===== src/rtl/truth_table_sweeper.sv =====
// Sequencer that sweeps a 4-input function block through all 16 input combinations,
// captures its truth table and compares it against an expected constant.
module truth_table_sweeper #(
  parameter int unsigned SETTLE_CYCLES = 3,
  parameter logic [15:0] EXPECTED      = 16'hA5C3
) (
  input  logic        clk,
  input  logic        rst_n,
  input  logic        start,
  input  logic        abort,
  input  logic        F,
  output logic        A,
  output logic        B,
  output logic        C,
  output logic        D,
  output logic        busy,
  output logic        done,
  output logic        pass,
  output logic [15:0] table_out,
  output logic [4:0]  mismatch_cnt,
  output logic [3:0]  first_fail
);

  typedef enum logic [1:0] {IDLE, SETTLE, SAMPLE, DONE} state_t;

  localparam logic [7:0] CNT_LOAD = 8'(SETTLE_CYCLES - 1);

  state_t      state, state_nx;
  logic [3:0]  idx, idx_nx;
  logic [7:0]  cnt, cnt_nx;
  logic [15:0] tbl, tbl_nx;
  logic [4:0]  mm, mm_nx;
  logic [3:0]  ff, ff_nx;
  logic        pass_r, pass_nx;
  logic        mismatch;

  assign mismatch = (F != EXPECTED[idx]);

  always_ff @(posedge clk or negedge rst_n) begin
    if (!rst_n) begin
      state  <= IDLE;
      idx    <= '0;
      cnt    <= '0;
      tbl    <= '0;
      mm     <= '0;
      ff     <= '0;
      pass_r <= 1'b0;
    end else begin
      state  <= state_nx;
      idx    <= idx_nx;
      cnt    <= cnt_nx;
      tbl    <= tbl_nx;
      mm     <= mm_nx;
      ff     <= ff_nx;
      pass_r <= pass_nx;
    end
  end

  always_comb begin
    state_nx = state;
    idx_nx   = idx;
    cnt_nx   = cnt;
    tbl_nx   = tbl;
    mm_nx    = mm;
    ff_nx    = ff;
    pass_nx  = pass_r;
    case (state)
      IDLE, DONE: begin
        // abort outranks start even where it otherwise has no effect
        if (start && !abort) begin
          state_nx = SETTLE;
          idx_nx   = '0;
          cnt_nx   = CNT_LOAD;
          tbl_nx   = '0;
          mm_nx    = '0;
          ff_nx    = '0;
          pass_nx  = 1'b0;
        end
      end
      SETTLE: begin
        if (abort) begin
          state_nx = IDLE;
          idx_nx   = '0;
        end else if (cnt != '0) begin
          cnt_nx = cnt - 8'd1;
        end else begin
          state_nx = SAMPLE;
        end
      end
      SAMPLE: begin
        if (abort) begin
          state_nx = IDLE;
          idx_nx   = '0;
        end else begin
          tbl_nx[idx] = F;
          if (mismatch) begin
            mm_nx = mm + 5'd1;
            if (mm == '0) ff_nx = idx;
          end
          if (idx == 4'd15) begin
            state_nx = DONE;
            pass_nx  = (mm_nx == '0);
          end else begin
            state_nx = SETTLE;
            idx_nx   = idx + 4'd1;
            cnt_nx   = CNT_LOAD;
          end
        end
      end
      default: state_nx = IDLE;
    endcase
  end

  assign {A, B, C, D}  = idx;
  assign busy          = (state == SETTLE) || (state == SAMPLE);
  assign done          = (state == DONE);
  assign pass          = pass_r;
  assign table_out     = tbl;
  assign mismatch_cnt  = mm;
  assign first_fail    = ff;

endmodule

===== config.mk =====
export PLATFORM = ihp-sg13g2
export DESIGN_NAME = truth_table_sweeper
export DESIGN_NICKNAME = d
export VERILOG_FILES = /design/src/rtl/truth_table_sweeper.sv
export SDC_FILE = /design/constraint.sdc
export NUM_CORES = 1
export LEC_CHECK = 0
export BUFFER_PORTS_ARGS = -buffer_cell sg13g2_buf_2
export CORE_MARGIN = 20
export CORE_UTILIZATION = 40
export CTS_BUF_LIST = sg13g2_buf_4 sg13g2_buf_8 sg13g2_buf_16
export CTS_CLUSTER_DIAMETER = 150
export DETAILED_ROUTE_END_ITERATION = 16
export HOLD_SLACK_MARGIN = 0.1
export PLACE_DENSITY_LB_ADDON = 0.2
export SYNTH_ARGS = -nofsm -noshare
export SYNTH_HDL_FRONTEND = slang
export SYNTH_SLANG_ARGS = --single-unit

===== constraint.sdc =====
create_clock -name clk -period 3.3 [get_ports clk]
set_input_delay 0.33 -clock clk [delete_from_list [all_inputs] [get_ports clk]]
set_output_delay 0.33 -clock clk [all_outputs]
set_load 0.02 [all_outputs]

===== ihp-sg13g2_excerpts/config.mk =====
# Some lines of ihp-sg13g2/config.mk
# A value set with ?= is a default, which the design's own settings replace.
export DONT_USE_CELLS += \
sg13g2_lgcp_1 \
sg13g2_sighold \
sg13g2_slgcp_1 \
sg13g2_dfrbp_2
export IO_PLACER_V ?= Metal2
export IO_PLACER_H ?= Metal3
export MIN_ROUTING_LAYER    ?= Metal2
export MAX_ROUTING_LAYER    ?= Metal5

===== ihp-sg13g2_excerpts/tech.lef =====
# Some lines of ihp-sg13g2/lef/sg13g2_tech.lef
LAYER Metal1
  TYPE ROUTING ;
  DIRECTION HORIZONTAL ;
  PITCH 0.42 ;
  WIDTH 0.16 ;
END Metal1
LAYER Metal2
  TYPE ROUTING ;
  DIRECTION VERTICAL ;
  PITCH 0.48 ;
  WIDTH 0.20 ;
END Metal2
LAYER Metal3
  TYPE ROUTING ;
  DIRECTION HORIZONTAL ;
  PITCH 0.42 ;
  WIDTH 0.20 ;
END Metal3
LAYER Metal4
  TYPE ROUTING ;
  DIRECTION VERTICAL ;
  PITCH 0.48 ;
  WIDTH 0.20 ;
END Metal4
LAYER Metal5
  TYPE ROUTING ;
  DIRECTION HORIZONTAL ;
  PITCH 0.42 ;
  WIDTH 0.20 ;
END Metal5
# Some lines of ihp-sg13g2/lef/sg13g2_stdcell.lef
SITE CoreSite
  CLASS CORE ;
  SIZE 0.48 BY 3.78 ;
END CoreSite

===== ihp-sg13g2_excerpts/setRC.tcl =====
# Some lines of ihp-sg13g2/setRC.tcl
# kohm/um and pF/um, for estimates until the routed wires are extracted.
set_layer_rc -layer Metal2 -resistance 2.53519E-03 -capacitance 1.69121E-04
set_layer_rc -layer Metal3 -resistance 1.54329E-03 -capacitance 1.82832E-04
set_layer_rc -layer Metal4 -resistance 6.31424E-04 -capacitance 1.66454E-04
set_layer_rc -layer Metal5 -resistance 6.84051E-04 -capacitance 8.57431E-05
set_wire_rc -signal -resistance 2.07259E-03 -capacitance 1.73072E-04
set_wire_rc -clock -resistance 2.48603E-03 -capacitance 1.44812E-04

===== ihp-sg13g2_excerpts/cells.lib =====
/* Parts of the Liberty data used for synthesis and timing (excerpt, values as in the source).
   Cells: for some kinds of gate, the type with the most total area after synthesis (run 1). It also
   covers part of the worst setup path after synthesis (run 1). Delay tables are given for some arcs
   of that path, cut to the rows and columns near its slews and loads. The other tables are samples,
   cut to their first index points. Everything else is left out. */
/* ihp-sg13g2/lib/sg13g2_stdcell_typ_1p20V_25C.lib */
library (sg13g2_stdcell_typ_1p20V_25C) {
  delay_model : table_lookup;
  capacitive_load_unit (1,pf);
  leakage_power_unit : "1pW";
  time_unit : "1ns";
  voltage_unit : "1V";
  nom_temperature : 25;
  nom_voltage : 1.2;
  operating_conditions (sg13g2_stdcell_typ_1p20V_25C) {
    process : 1;
    temperature : 25;
    voltage : 1.2;
  }
  lu_table_template (TIMING_DELAY_7x7ds1) {
    variable_1 : input_net_transition;
    variable_2 : total_output_net_capacitance;
  }
  power_lut_template (passive_POWER_7x1ds1) {
    variable_1 : input_transition_time;
  }
  cell (sg13g2_a21oi_1) {
    area : 9.072;
    cell_leakage_power : 114.477;
    pin (Y) {
      direction : "output";
      function : "!((A1*A2)+B1)";
    }
    pin (A1) {
      direction : "input";
      capacitance : 0.00301392;
      rise_capacitance : 0.00298592;
      fall_capacitance : 0.00304192;
    }
    pin (A2) {
      direction : "input";
      capacitance : 0.00304949;
      rise_capacitance : 0.00309582;
      fall_capacitance : 0.00300316;
    }
    pin (B1) {
      direction : "input";
      capacitance : 0.00287829;
      rise_capacitance : 0.0029488;
      fall_capacitance : 0.00280779;
    }
  }
  cell (sg13g2_buf_16) {
    area : 45.36;
    pin (X) {
      direction : "output";
      function : "A";
      timing () {
        related_pin : "A";
        timing_sense : positive_unate;
        timing_type : combinational;
        cell_rise (TIMING_DELAY_7x7ds1) {
          index_1 ("0.0186, 0.0966, 0.174, 0.3294");
          index_2 ("0.001, 0.3744, 0.624");
          values ( \
            "0.0559696, 0.129942, 0.174003", \
            "0.09361, 0.168776, 0.212744", \
            "0.118026, 0.195208, 0.238981", \
            "0.153532, 0.234971, 0.278392" \
          );
        }
      }
    }
    pin (A) {
      direction : "input";
      capacitance : 0.0170499;
      rise_capacitance : 0.0173358;
      fall_capacitance : 0.016764;
    }
  }
  cell (sg13g2_dfrbpq_1) {
    area : 48.9888;
    cell_leakage_power : 510.516;
    pin (Q) {
      direction : "output";
      function : "IQ";
    }
    pin (CLK) {
      direction : "input";
      capacitance : 0.00276968;
      rise_capacitance : 0.00296935;
      fall_capacitance : 0.00253673;
      internal_power () {
        rise_power (passive_POWER_7x1ds1) {
          index_1 ("0.0186, 0.0966, 0.174");
          values ( \
            "0.0110468, 0.0106605, 0.0106869" \
          );
        }
      }
    }
    pin (D) {
      direction : "input";
      capacitance : 0.00141962;
      rise_capacitance : 0.00140953;
      fall_capacitance : 0.00142972;
    }
    pin (RESET_B) {
      direction : "input";
      capacitance : 0.00508666;
      rise_capacitance : 0.00509659;
      fall_capacitance : 0.00507838;
    }
    ff (IQ,IQN) {
      clear : "RESET_B'";
      clocked_on : "CLK";
      next_state : "D";
    }
  }
  cell (sg13g2_mux2_1) {
    area : 18.144;
    pin (X) {
      direction : "output";
      function : "(!S*A0)+(S*A1)";
      timing () {
        related_pin : "A1";
        timing_sense : positive_unate;
        timing_type : combinational;
        cell_rise (TIMING_DELAY_7x7ds1) {
          index_1 ("0.0186, 0.0966, 0.174");
          index_2 ("0.001, 0.0234");
          values ( \
            "0.0739772, 0.147182", \
            "0.10688, 0.181721", \
            "0.128941, 0.206308" \
          );
        }
      }
    }
    pin (A0) {
      direction : "input";
      capacitance : 0.00278055;
      rise_capacitance : 0.00282301;
      fall_capacitance : 0.00273808;
    }
    pin (A1) {
      direction : "input";
      capacitance : 0.00288461;
      rise_capacitance : 0.0029269;
      fall_capacitance : 0.00284232;
    }
    pin (S) {
      direction : "input";
      capacitance : 0.00505031;
      rise_capacitance : 0.00509659;
      fall_capacitance : 0.00500403;
    }
  }
  cell (sg13g2_nand3_1) {
    area : 9.072;
    cell_leakage_power : 87.1848;
    pin (Y) {
      direction : "output";
      function : "!(A*B*C)";
      timing () {
        related_pin : "C";
        timing_sense : negative_unate;
        timing_type : combinational;
        cell_fall (TIMING_DELAY_7x7ds1) {
          index_1 ("0.174, 0.3294, 0.6408");
          index_2 ("0.001, 0.0234, 0.039");
          values ( \
            "0.099889, 0.250183, 0.344842", \
            "0.123249, 0.295429, 0.395541", \
            "0.153729, 0.37037, 0.482429" \
          );
        }
      }
    }
    pin (A) {
      direction : "input";
      capacitance : 0.00287977;
      rise_capacitance : 0.00291574;
      fall_capacitance : 0.0028438;
    }
    pin (B) {
      direction : "input";
      capacitance : 0.00300949;
      rise_capacitance : 0.00311491;
      fall_capacitance : 0.00290407;
    }
    pin (C) {
      direction : "input";
      capacitance : 0.00297917;
      rise_capacitance : 0.00310025;
      fall_capacitance : 0.00285809;
    }
  }
  cell (sg13g2_o21ai_1) {
    area : 9.072;
    cell_leakage_power : 126.64;
    pin (Y) {
      direction : "output";
      function : "!((A1+A2)*B1)";
    }
    pin (A1) {
      direction : "input";
      capacitance : 0.00337155;
      rise_capacitance : 0.00346418;
      fall_capacitance : 0.00327892;
    }
    pin (A2) {
      direction : "input";
      capacitance : 0.0033406;
      rise_capacitance : 0.00352754;
      fall_capacitance : 0.00315366;
    }
    pin (B1) {
      direction : "input";
      capacitance : 0.00320963;
      rise_capacitance : 0.00329962;
      fall_capacitance : 0.00311964;
    }
  }
  cell (sg13g2_xnor2_1) {
    area : 14.5152;
    pin (Y) {
      direction : "output";
      function : "!(A^B)";
      timing () {
        related_pin : "B";
        timing_sense : non_unate;
        timing_type : combinational;
        cell_rise (TIMING_DELAY_7x7ds1) {
          index_1 ("0.0186, 0.0966");
          index_2 ("0.0234, 0.039, 0.0648");
          values ( \
            "0.18021, 0.270233, 0.418857", \
            "0.216223, 0.306536, 0.455278" \
          );
        }
      }
    }
    pin (A) {
      direction : "input";
      capacitance : 0.00562179;
      rise_capacitance : 0.00565498;
      fall_capacitance : 0.0055886;
    }
    pin (B) {
      direction : "input";
      capacitance : 0.00508831;
      rise_capacitance : 0.00510961;
      fall_capacitance : 0.00506701;
    }
  }
}

# Yosys cells after proc, flatten, opt, wreduce, memory -nomap -nowiden
# Memories as Yosys holds them, arrays and structs flattened.
# Cells that the tools add are included.
# totals
ff_bits	40
romBits	16
input_bits	5
elab_cells	83
mem_count	1
# mem_list
memory	depth	word_bits	read_ports	rd_ports_with_merged_regs	wr	line_no	source
(no name shown)	16	1	1	0	0	37	assign mismatch = (F != EXPECTED[idx]);
# op_classes
add_sub_neg	3
order_cmp	2
eq_ne	16
mux	38
reduce_logical	16
# ops
operator	n
$mux 8	5
$mux 16	2
$pmux 16 s2	1
$mux 4	7
$mux 5	5
$pmux 8 s3	1
$ne 2x2->1 const B	9
$bwmux 16	1
$pmux 4 s3	1
$logic_not 5->1	2
$mux 2	5
$pmux 5 s2	1
$reduce_and 5->1	2
$pmux 4 s2	1
$reduce_bool 8->1	1
$sub 8x1->8 const B	1
$ne 3x3->1 const B	2
$pmux 2 s3	1
$reduce_and 3->1	2
$add 5x1->5 const B	1
$lt 4x5->1 const B	1
$mux 1	5
$add 4x1->4 const B	1
$demux 1 s4	1
other kinds (14)	16

# Logic depth before layout (Yosys ltp)
# Gate-level depths: netlist (run 1).
# depth
depth_word	10
depth_mapped	8
depth_no_buf	5

# Worst setup path before layout (run 1)
# OpenSTA, ideal clock, no wires.
# synth_path
path_type	register to register
start	register idx[0]
end	register mm[2] (netlist: mismatch_cnt[2])
setup_ns	0.119
t_arrival_ns	1.092
required_time_ns	3.181
path_slack_ns	2.089
stages_incl_launch_ff	7
n_path_buf	1
synth_period_minus_slack_ns	1.211
path_cell_list	dfrbpq_1 > buf_16 > mux2_1 > xnor2_1 > nand3_1 > a21o_1 > a21o_1
# synth_via
elab_chain_len	8
# synth_rtl
element	line_no	source
from (decl)	29	logic [3:0] idx, idx_nx;
from (signal assigned)	50	idx <= idx_nx;
$mem_v2 16x1	n/a	
$mux 1 (implied by the code)	37	
$ne 1x1->1	37	
$mux 5	96	if (mismatch) begin
$mux 5	91	if (abort) begin
$mux 5	67	case (state)
$mux 5	91	
$pmux 5 s2	67	
to (signal assigned)	53	mm <= mm_nx;
to (decl)	32	logic [4:0] mm, mm_nx;
# No other way between the ends. The select of a mux whose other input is x is not followed.
# A chain may end at the register's enable or synchronous reset.

# Final worst setup path (run 1)
# layout_path
start	register state[0]
end	register cnt[1]
# layout_via
elab_chain_len	4
word_cells_on_any_way	12
# layout_rtl
element	line_no	source
from (decl)	28	state_t state, state_nx;
from (signal assigned)	49	state <= state_nx;
$eq 2x2->1 or $logic_not 2->1 (tied branches)	67	
$reduce_or 2->1	67	
$ne 2x2->1 (no source line)	n/a	
$reduce_and 5->1 (no source line)	n/a	
to (signal assigned)	51	cnt <= cnt_nx;
to (decl)	30	logic [7:0] cnt, cnt_nx;
# Parallel ways exist; a longest one is shown, timed or not.

# Cells and area after synthesis (run 1), for the excerpt's cell types
# synth_cells_by_type
lib_cell	n	area_um2
dfrbpq_1	40	1959.6
o21ai_1	55	499.0
a21oi_1	26	235.9
nand3_1	13	117.9
mux2_1	3	54.4
buf_16	1	45.4
xnor2_1	2	29.0
other types (24)	107	976.1
total	247	3917.2

# Slew, load and delay along the worst setup path after synthesis (run 1)
# OpenSTA, ideal clock, no wires.
# synth_launch
path_type	register to register
launch_clock_arrival_ns	0.0000
# synth_arcs
lib_cell	arc	edges	input_transition_ns	output_load_pF	arc_delay_ns	t_out_ns
dfrbpq_1	CLK -> Q	rise -> rise	0.0000	0.0373	0.2511	0.2511
buf_16	A -> X	rise -> rise	0.1589	0.0279	0.1188	0.3699
mux2_1	A1 -> X	rise -> rise	0.0277	0.0051	0.0913	0.4612
xnor2_1	B -> Y	rise -> rise	0.0399	0.0315	0.2371	0.6983
nand3_1	C -> Y	rise -> fall	0.2856	0.0058	0.1522	0.8505
a21o_1	A2 -> X	fall -> fall	0.0954	0.0028	0.1364	0.9870
a21o_1	A2 -> X	fall -> fall	0.0275	0.0014	0.1054	1.0923
# synth_capture
t_arrival_ns	1.0923
required_time_ns	3.1810
path_slack_ns	2.0887

==> reports/metrics.csv, run 1 <==
stage,metric,value,unit
finish,multi_input_area,0.001695,sq mm
clock_tree,root_buffer,buf_4,
drt,drtIter0Drc,102,
global_routing,grt_pass1_wl,11920,um
setup_path,path_class,reg2reg,
timing,rsz0062_at_grt,false,
drt,ant_nets,0,
global_routing,grt_max_degree,9,
timing,min_period,1.415,ns
power,leakage,325.1,nW
floorplanning,tap_cells,0,
timing,fin_ws,1.885,ns
clock_tree,cts.clk_slew.worst_paths,0.04,ns
clock_tree,postCtsSetupRepairBufs,0,
timing,worstMarginPinSlew,0.5366,ns
global_routing,metal2_usage,13.52,%
synthesis,synth_area_leaders,"dfrbpq_1, o21ai_1, a21oi_1, nand3_1, a21o_1",
clock_tree,cts_resized,0,
place,dp_hpwl,5626,um
synthesis,ys_seq_elements,40,
synthesis,synthesis.instances,247,
synthesis,netlist.area_leader.share,50.02,%
drt,wirelength,7570,um
synthesis,syn-mean-instance-area,15.86,sq um
global_routing,gr-total-overflow,0,
clock_tree,cts_sinks,40,
drt,vias_per_cell,6.419,
setup_path,crit_fanout,8,
drt,first_pass_iters,4,
setup_path,start_kind,flip-flop,
synthesis,synth.distinct_cells,31,
place,dpl_worst_slack,1.857,ns
synthesis,ys_warn_count,1,
setup_path,arrival,1.51,ns
global_routing,grt_pass1_vias,1957,
place,place.gp.congestion,0.4841,
global_routing,antenna_found_initial,0,
timing,slew_headroom,78.60,%
timing,drv_fanout,0,
place,io_buffer_count,36,
finish,fillers,574,
synthesis,yosys_most_used_dff,dfrbpq_1,
global_routing,busiest_layer,Metal2,
setup_path,max_stage_delay,0.47,ns
setup_path,crit_top_cell,a221oi_1,
timing,clock.fmax,706.9,MHz
setup_path,critPathRequiredTime,3.39,ns
clock_tree,clock_latency,0.23,ns
drt,drt-wirelength-per-cell,25.57,um
clock_tree,hold_buffers,0,
setup_path,slowest_stage,a221oi_1,
global_routing,use_metal4,0,%
timing,hold_viol,0,
timing,setup_tns,0,ns
clock_tree,numCtsBuffers,9,
floorplanning,start_util,42.13,%
floorplanning,io_pins,37,
synthesis,mappedNetlistArea,0.003917,sq mm
drt,drc_errors,0,
floorplanning,fp-row-count,25,
finish,layout-drive-gt1-share,15.88,%
outcome,outcome,"complete, no violations",
synthesis,synth-seq-area-share,50.02,%
clock_tree,cts_tree,built,
min_path,hold_class,reg2reg,
finish,diodes,0,
flow_run,drv_cap,0,
timing,setup_violations,0,
timing,slew_viol_final,0,
finish,nets,303,
floorplanning,die_area,0.01931,sq mm
floorplanning,core_area,0.009299,sq mm
timing,hold_ws,0.2936,ns
finish,final_common_cell,o21ai_1,
timing,final.period_utilization,42.87,%
power,irDropWorstVdd,0.001491,V
global_routing,grt_use_total,5.489,%
power,finalPower,1.026,mW
floorplanning,dieWidth,139.0,um
setup_path,crit_chain,"buf_1, nor2b_1, a221oi_1, nand2_1, a221oi_1",
power,p_per_area,236.8,mW/mm^2
finish,seq_area,0.001960,sq mm
finish,layout_common_cells,"o21ai_1, dfrbpq_1, buf_2",
global_routing,grtUsagemetal3,8.979,%
timing,fin_skew,0.003027,ns
setup_path,end_kind,flip-flop,
synthesis,synth_largest_area_cell,dfrbpq_1,
synthesis,syn_nets,252,
clock_tree,htree_levels,3,
finish,syn_to_final_growth,10.61,%
drt,num_vias,1900,
clock_tree,cts_buffer_depth,2,
floorplanning,fp.dieH,139.0,um
[where the power goes]
part           internal [mW]  total (mW)  switching [mW]
combinational         0.0426       0.113          0.0707
sequential             0.689       0.705          0.0158
clock                 0.0999       0.208           0.108
[critical path, delay by kind of cell (launching register included)]
| kind | cells | cell delay (ns) |
|---|---|---|
| flops | 1 | 0.19 |
| compound gates | 2 | 0.64 |
| buf+inv | 1 | 0.15 |
| simple gates | 2 | 0.29 |
[cells by family after synthesis]
| kind of cell | share of synthesized area, % |
|---|---|
| xor gates and xnor gates | 1.112 |
| AOI/OAI and AO/OA | 22.97 |
| muxes | 1.899 |
| and+or+nand+nor | 17.28 |
| DFF | 50.02 |
| buffers and inverters | 6.716 |
[final timing paths]
kind	slack (ns)	from	cells past startpoint	to
max	1.89	state[0]	5	cnt[1]
min	0.29	cnt[7]	2	cnt[7]
max reg2reg	1.89	state[0]	5	cnt[1]
min reg2reg	0.29	cnt[7]	2	cnt[7]
max in group asynchronous	2.44	rst_n	3	table_out[4]
min in group asynchronous	0.33	rst_n	1	idx[2]
[sequential cells by signal, summed over array words and instances (netlist names)]
| register | cells |
|---|---|
| pass | 1 |
| cnt | 8 |
| first_fail | 4 |
| state | 2 |
| mismatch_cnt | 5 |
| idx | 4 |
| table_out | 16 |
[routing by layer]
metal	wire length (um)	vias up
Metal1	-	998
Metal2	4063	878
Metal3	3404	24
Metal4	102	0
Metal5	0	-
[cell usage after synthesis, types with 3 or more instances]
master,count
o21ai_1,55
dfrbpq_1,40
a21oi_1,26
nor2_1,15
inv_1,14
nand2_1,14
nand3_1,13
a21o_1,9
buf_1,8
nor2b_1,7
buf_2,5
nand2b_1,5
and2_1,4
nor3_1,4
nor4_1,4
mux2_1,3
[cell type report]
cell class	count	share of cell area, %
Inverter	14	1.759
Clock buffer	9	3.015
Sequential cell	40	45.23
Multi-Input combinational cell	177	39.11
Timing Repair Buffer	56	10.89
[metrics by stage]
| step | std cells | utilization, % | cell area (sq um) |
|---|---|---|---|
| finish | 296 | 46.60 | 4333 |
| global route | 296 | 46.60 | 4333 |
| CTS | 296 | 46.60 | 4333 |
| detailed placement | 287 | 45.19 | 4202 |
| global placement | 287 | 45.19 | 4202 |
| floorplan | 247 | - | 3917 |
(Power assumes the default switching activity.)
==> run 2: changes to the inputs <==
Clock period 3.3 ns to 1.4 ns, I/O delays scaled along.
==> run 2 against run 1 <==
- hold slack worse by 0.17 ns
- die area stayed put
- clock-buffer cell count unchanged
- first-iteration DRC count rose by 60%
- setup slack worse by 1.7 ns
- sequential power up 140%
- via count about the same
- global-route usage decreased by 0.083 points
- flip-flop and latch count unchanged
- clock skew increased by 0.0036 ns
- cell area rose by 1.8%
- routed wire length shrank 0.59%
- critical path type unchanged
- largest cell class unchanged
==> reports/metrics.csv, run 2 (same netlist as run 1, synthesis figures left out) <==
stage,metric,value,unit
timing,min_period,1.208,ns
power,p_per_area,549.9,mW/mm^2
floorplanning,fp.dieH,139.0,um
clock_tree,htree_levels,3,
setup_path,critPathRequiredTime,1.50,ns
drt,drt-wirelength-per-cell,24.59,um
timing,final.period_utilization,86.31,%
finish,nets,313,
setup_path,path_class,reg2reg,
floorplanning,start_util,42.13,%
finish,layout-drive-gt1-share,16.34,%
clock_tree,root_buffer,buf_4,
timing,slew_headroom,88.54,%
drt,vias_per_cell,6.206,
global_routing,grt_max_degree,9,
floorplanning,dieWidth,139.0,um
timing,fin_skew,0.006633,ns
setup_path,end_kind,flip-flop,
clock_tree,postCtsSetupRepairBufs,0,
finish,fillers,589,
drt,drc_errors,0,
clock_tree,numCtsBuffers,9,
global_routing,gr-total-overflow,0,
global_routing,grt_pass1_vias,1889,
setup_path,ff2ff_setup_slack,0.19,ns
global_routing,grt_pass1_wl,11670,um
clock_tree,cts_tree,built,
timing,setup_tns,0,ns
setup_path,crit_top_cell,buf_1,
clock_tree,cts_resized,0,
min_path,whs_path_depth,3,
finish,largest_reg_flops,16,
floorplanning,core_area,0.009299,sq mm
clock_tree,hold_buffers,0,
setup_path,r2r_end,first_fail[3],
timing,rsz0062_at_grt,false,
timing,worstMarginPinSlew,0.2873,ns
finish,diodes,0,
setup_path,max_stage_delay,0.26,ns
drt,first_pass_iters,4,
drt,metal4_length,34,um
timing,setup_violations,0,
setup_path,crit_fanout,8,
place,dp_hpwl,5729,um
setup_path,start_kind,flip-flop,
outcome,outcome,"complete, no violations",
timing,hold_viol,0,
setup_path,regToRegStartpoint,state[1],
finish,syn_to_final_growth,12.60,%
flow_run,drv_cap,0,
place,place.gp.congestion,0.4810,
min_path,hp-start,F,
clock_tree,cts.clk_slew.worst_paths,0.04,ns
setup_path,reg2reg_depth,6,
setup_path,arrival,1.30,ns
global_routing,grt_use_total,5.405,%
timing,clock.fmax,827.5,MHz
finish,final_common_cell,o21ai_1,
global_routing,antenna_found_initial,0,
drt,wirelength,7525,um
timing,slew_viol_final,0,
setup_path,crit_start,state[1],
clock_tree,cts_sinks,40,
setup_path,slowest_stage,dfrbpq_1,
floorplanning,tap_cells,0,
finish,layout_common_cells,"o21ai_1, dfrbpq_1, buf_2",
power,irDropWorstVdd,0.004149,V
timing,drv_fanout,0,
setup_path,crit_chain,"nand2b_1, nor2_2, buf_1, buf_1, nand3_1, o21ai_1",
drt,dr.max_layer_used,Metal4,
drt,ant_nets,0,
min_path,hold_path_end,table_out[15],
floorplanning,io_pins,37,
drt,drtIter0Drc,163,
drt,num_vias,1899,
clock_tree,cts_buffer_depth,2,
floorplanning,die_area,0.01931,sq mm
timing,hold_ws,0.1246,ns
drt,wl_metal2,4095,um
power,leakage,316.9,nW
floorplanning,fp-row-count,25,
clock_tree,clock_latency,0.23,ns
drt,wl_metal3,3396,um
place,io_buffer_count,36,
min_path,hold_class,in2reg,
[run 2: cell count changes in the layout (fill, tap and decap cells not counted), sizes merged]
cell,before,now
buf,65,75
[run 2: how the worst max path moves through the flow]
stage	endpoint	cells past startpoint	slack, ns
after floorplan	mismatch_cnt[2]	6	0.19
after global placement	mismatch_cnt[3]	5	0.23
after detailed placement	cnt[1]	5	0.20
after CTS	cnt[1]	5	0.18
after global routing	first_fail[3]	6	0.06
final	first_fail[3]	6	0.19
[run 2: layout make-up]
class	instances	area (sq um)	area share, %
Inverter	14	76.20	1.728
Clock buffer	9	130.6	2.962
Timing Repair Buffer	66	549.8	12.46
Sequential cell	40	1960	44.43
Multi-Input combinational cell	177	1695	38.42
[run 2: stage by stage]
step	worst slack (ns)	total power, mW	area [sq um]	instances	util [%]
2_1_floorplan	0.1887	1.881	3917	247	-
3_3_place_gp	0.2284	1.953	4280	297	46.03
3_5_place_dp	0.1986	1.959	4280	297	46.03
4_1_cts	0.1776	2.444	4411	306	47.43
5_1_grt	0.06338	2.524	4411	306	47.43
6_report	0.1916	2.425	4411	306	47.43
[run 2: routing by layer]
layer,vias to the layer above,GRT usage (%)
Metal1,1023,-
Metal2,870,13.61
Metal4,0,0
Metal5,-,0
Metal3,6,8.615
[run 2: where the power goes]
part | internal [mW] | switching, mW
registers | 1.62 | 0.0416
logic | 0.107 | 0.166
clock network | 0.235 | 0.251
[run 2: critical path, delay by kind of cell (launching register included)]
| family | cells | cell delay (ns) |
|---|---|---|
| compound gates | 1 | 0.05 |
| flops | 1 | 0.26 |
| buf+inv | 2 | 0.34 |
| simple gates | 3 | 0.43 |
==> run 3: changes to the inputs <==
Settings changed: ABC_AREA set to 1.
==> run 3 against run 2 <==
- non-clock buffer count unchanged
- fmax fell by 5.9%
- flip-flop and latch count stayed put
- sequential power increased by 11%
- via count rose by 2.7%
- routed wire length is 3.4% higher
- final cell count increased by 16%
- hold slack better by 0.024 ns
- sequential share of layout area shrank 1.3 points
- clock-buffer cell count stayed put
==> reports/metrics.csv, run 3 <==
stage,metric,value,unit
outcome,outcome,"complete, no violations",
setup_path,path_class,reg2reg,
global_routing,grt_max_degree,9,
floorplanning,io_pins,37,
drt,ant_nets,0,
floorplanning,tap_cells,0,
finish,nets,361,
drt,drc_errors,0,
power,switchingPower,955.1,uW
timing,min_period,1.285,ns
floorplanning,die_area,0.01927,sq mm
place,place.gp.congestion,0.4893,
setup_path,slowest_stage,dfrbpq_1,
clock_tree,htree_levels,3,
synthesis,ys_warn_count,1,
synthesis,netlist.area_leader.share,50.16,%
setup_path,regToRegStartpoint,state[0],
power,comb_power_share,29.0,%
timing,setup_tns,0,ns
setup_path,crit_start,state[0],
power,p_int,2.344,mW
clock_tree,cts_sinks,40,
finish,diodes,0,
finish,final_common_cell,o21ai_1,
setup_path,arrival,1.38,ns
synthesis,synth_largest_area_cell,dfrbpq_1,
synthesis,synth-seq-area-share,50.16,%
power,pwr-share-seq,56.2,%
power,leakage,317.5,nW
place,dp_cells,339,
timing,hold_viol,0,
clock_tree,root_buffer,buf_4,
setup_path,critPathRequiredTime,1.50,ns
flow_run,drv_cap,0,
power,p_per_area,724.1,mW/mm^2
drt,vias_per_cell,5.508,
power,switching_share,28.95,%
floorplanning,dieWidth,138.8,um
timing,rsz0062_at_grt,false,
floorplanning,fp-row-count,25,
place,dpl_worst_slack,0.02113,ns
clock_tree,cts.clk_slew.worst_paths,0.04,ns
timing,slew_headroom,90.60,%
clock_tree,numCtsBuffers,9,
global_routing,grt_pass1_wl,12590,um
global_routing,grt_pass1_vias,2027,
finish,syn_to_final_growth,16.63,%
synthesis,synth.most_common_cell,o21ai_1,
drt,wirelength,7778,um
finish,largest_reg_flops,16,
synthesis,mappedNetlistArea,0.003906,sq mm
setup_path,cpLargestDelayFamily,buffers and inverters,
power,irDropWorstVdd,0.003996,V
synthesis,synth.distinct_cells,24,
setup_path,start_kind,flip-flop,
synthesis,yosys-top-cells-count,"o21ai_1, nor2_1, nand2_1",
drt,num_vias,1950,
timing,drv_fanout,0,
synthesis,ys_seq_elements,40,
clock_tree,clock_latency,0.23,ns
floorplanning,core_area,0.009299,sq mm
synthesis,syn-mean-instance-area,13.75,sq um
setup_path,crit_buf_inv,5,
power,finalPower,3.299,mW
synthesis,synthesis.instances,284,
timing,fin_ws,0.1155,ns
finish,layout_common_cells,"o21ai_1, nor2_1, inv_1",
setup_path,crit_chain,"inv_1, nand2_2, nor2_2, inv_2, nand2_1, nand2_1, inv_2, nand3_1, buf_4, buf_1, o21ai_1",
setup_path,max_stage_delay,0.19,ns
clock_tree,cts_buffer_depth,2,
synthesis,synth_area_leaders,"dfrbpq_1, o21ai_1, nor2_1, nand2_1, inv_1",
place,dp_hpwl,6057,um
power,clkPwrFrac,14.8,%
finish,stdcell_count,354,
finish,layout-drive-gt1-share,17.23,%
timing,setup_violations,0,
timing,clock.fmax,778.5,MHz
global_routing,antenna_found_initial,0,
timing,final.period_utilization,91.75,%
timing,fin_skew,0.007370,ns
place,io_buffer_count,36,
clock_tree,cts_tree,built,
floorplanning,fp.dieH,138.8,um
floorplanning,start_util,42.01,%
drt,drt-wirelength-per-cell,21.97,um
drt,first_pass_iters,4,
synthesis,yosys_most_used_dff,dfrbpq_1,
min_path,hold_class,in2async,
clock_tree,hold_buffers,0,
timing,slew_viol_final,0,
global_routing,gr-total-overflow,0,
global_routing,grt_use_total,5.868,%
setup_path,end_kind,flip-flop,
timing,worstMarginPinSlew,0.2358,ns
setup_path,crit_fanout,6,
synthesis,syn_nets,289,
drt,drtIter0Drc,63,
==> run 3: power groups by stage <==
stage	registers, mW	clock network, mW	logic [mW]
3_3_place_gp	1.87	0	0.904
4_1_cts	1.85	0.505	0.924
6_report	1.85	0.488	0.958
3_5_place_dp	1.87	0	0.917
5_1_grt	1.87	0.551	1.07
2_1_floorplan	1.88	0	0.609
==> run 3: kinds of logic (layout without fill, tap and decap cells) <==
logic type      after synthesis  count (layout)  synth area share [%]
compound gates               56              56                 13.24
buf+inv                      55             125                 8.360
simple gates                123             123                 24.52
flops                        40              40                 50.16
xor+xnor                     10              10                 3.716
==> run 3: final cells by class <==
class,instances,area (sq um)
flip-flops and latches,40,1963
inverters,50,277.6
repair buffers,66,553.4
fillers,546,4743
multi-input cells,189,1631
clock buffers,9,130.6
==> run 3: through the flow <==
stage                     cell area (sq um)  hold slack, ns  util, %
after detailed placement               4358          0.2811    46.87
after global placement                 4358          0.2729    46.87
final                                  4556          0.1483    49.00
after CTS                              4507          0.1440    48.47
after floorplan                        3906          0.2370        -
after global routing                   4556          0.1314    49.00
==> run 3: repair_timing <==
| item | 4_1_cts | 5_1_grt |
|---|---|---|
| setup buffers | 1 | 5 |
| setup endpoints to repair | 2 | 25 |
| resized for setup | 1 | 5 |
| hold endpoints to repair | 0 | 0 |
| pin swaps | 1 | 1 |
==> run 3: routing by layer <==
layer	GRT usage (%)	part of all wire (%)	wire length [um]
Metal4	0	1.7	130
Metal5	0	0	0
Metal2	13.56	50	3862
Metal3	10.27	49	3785
==> run 3: path summary, 6_finish.rpt <==
path	slack (ns)	cells past startpoint	to
hold reg to reg	0.29	2	cnt[3]
setup / recovery	0.12	11	table_out[5]
min in group clk	0.20	4	idx[0]
max in group asynchronous	0.95	2	idx[0]
hold / removal	0.15	1	table_out[14]
setup reg to reg	0.12	11	table_out[5]
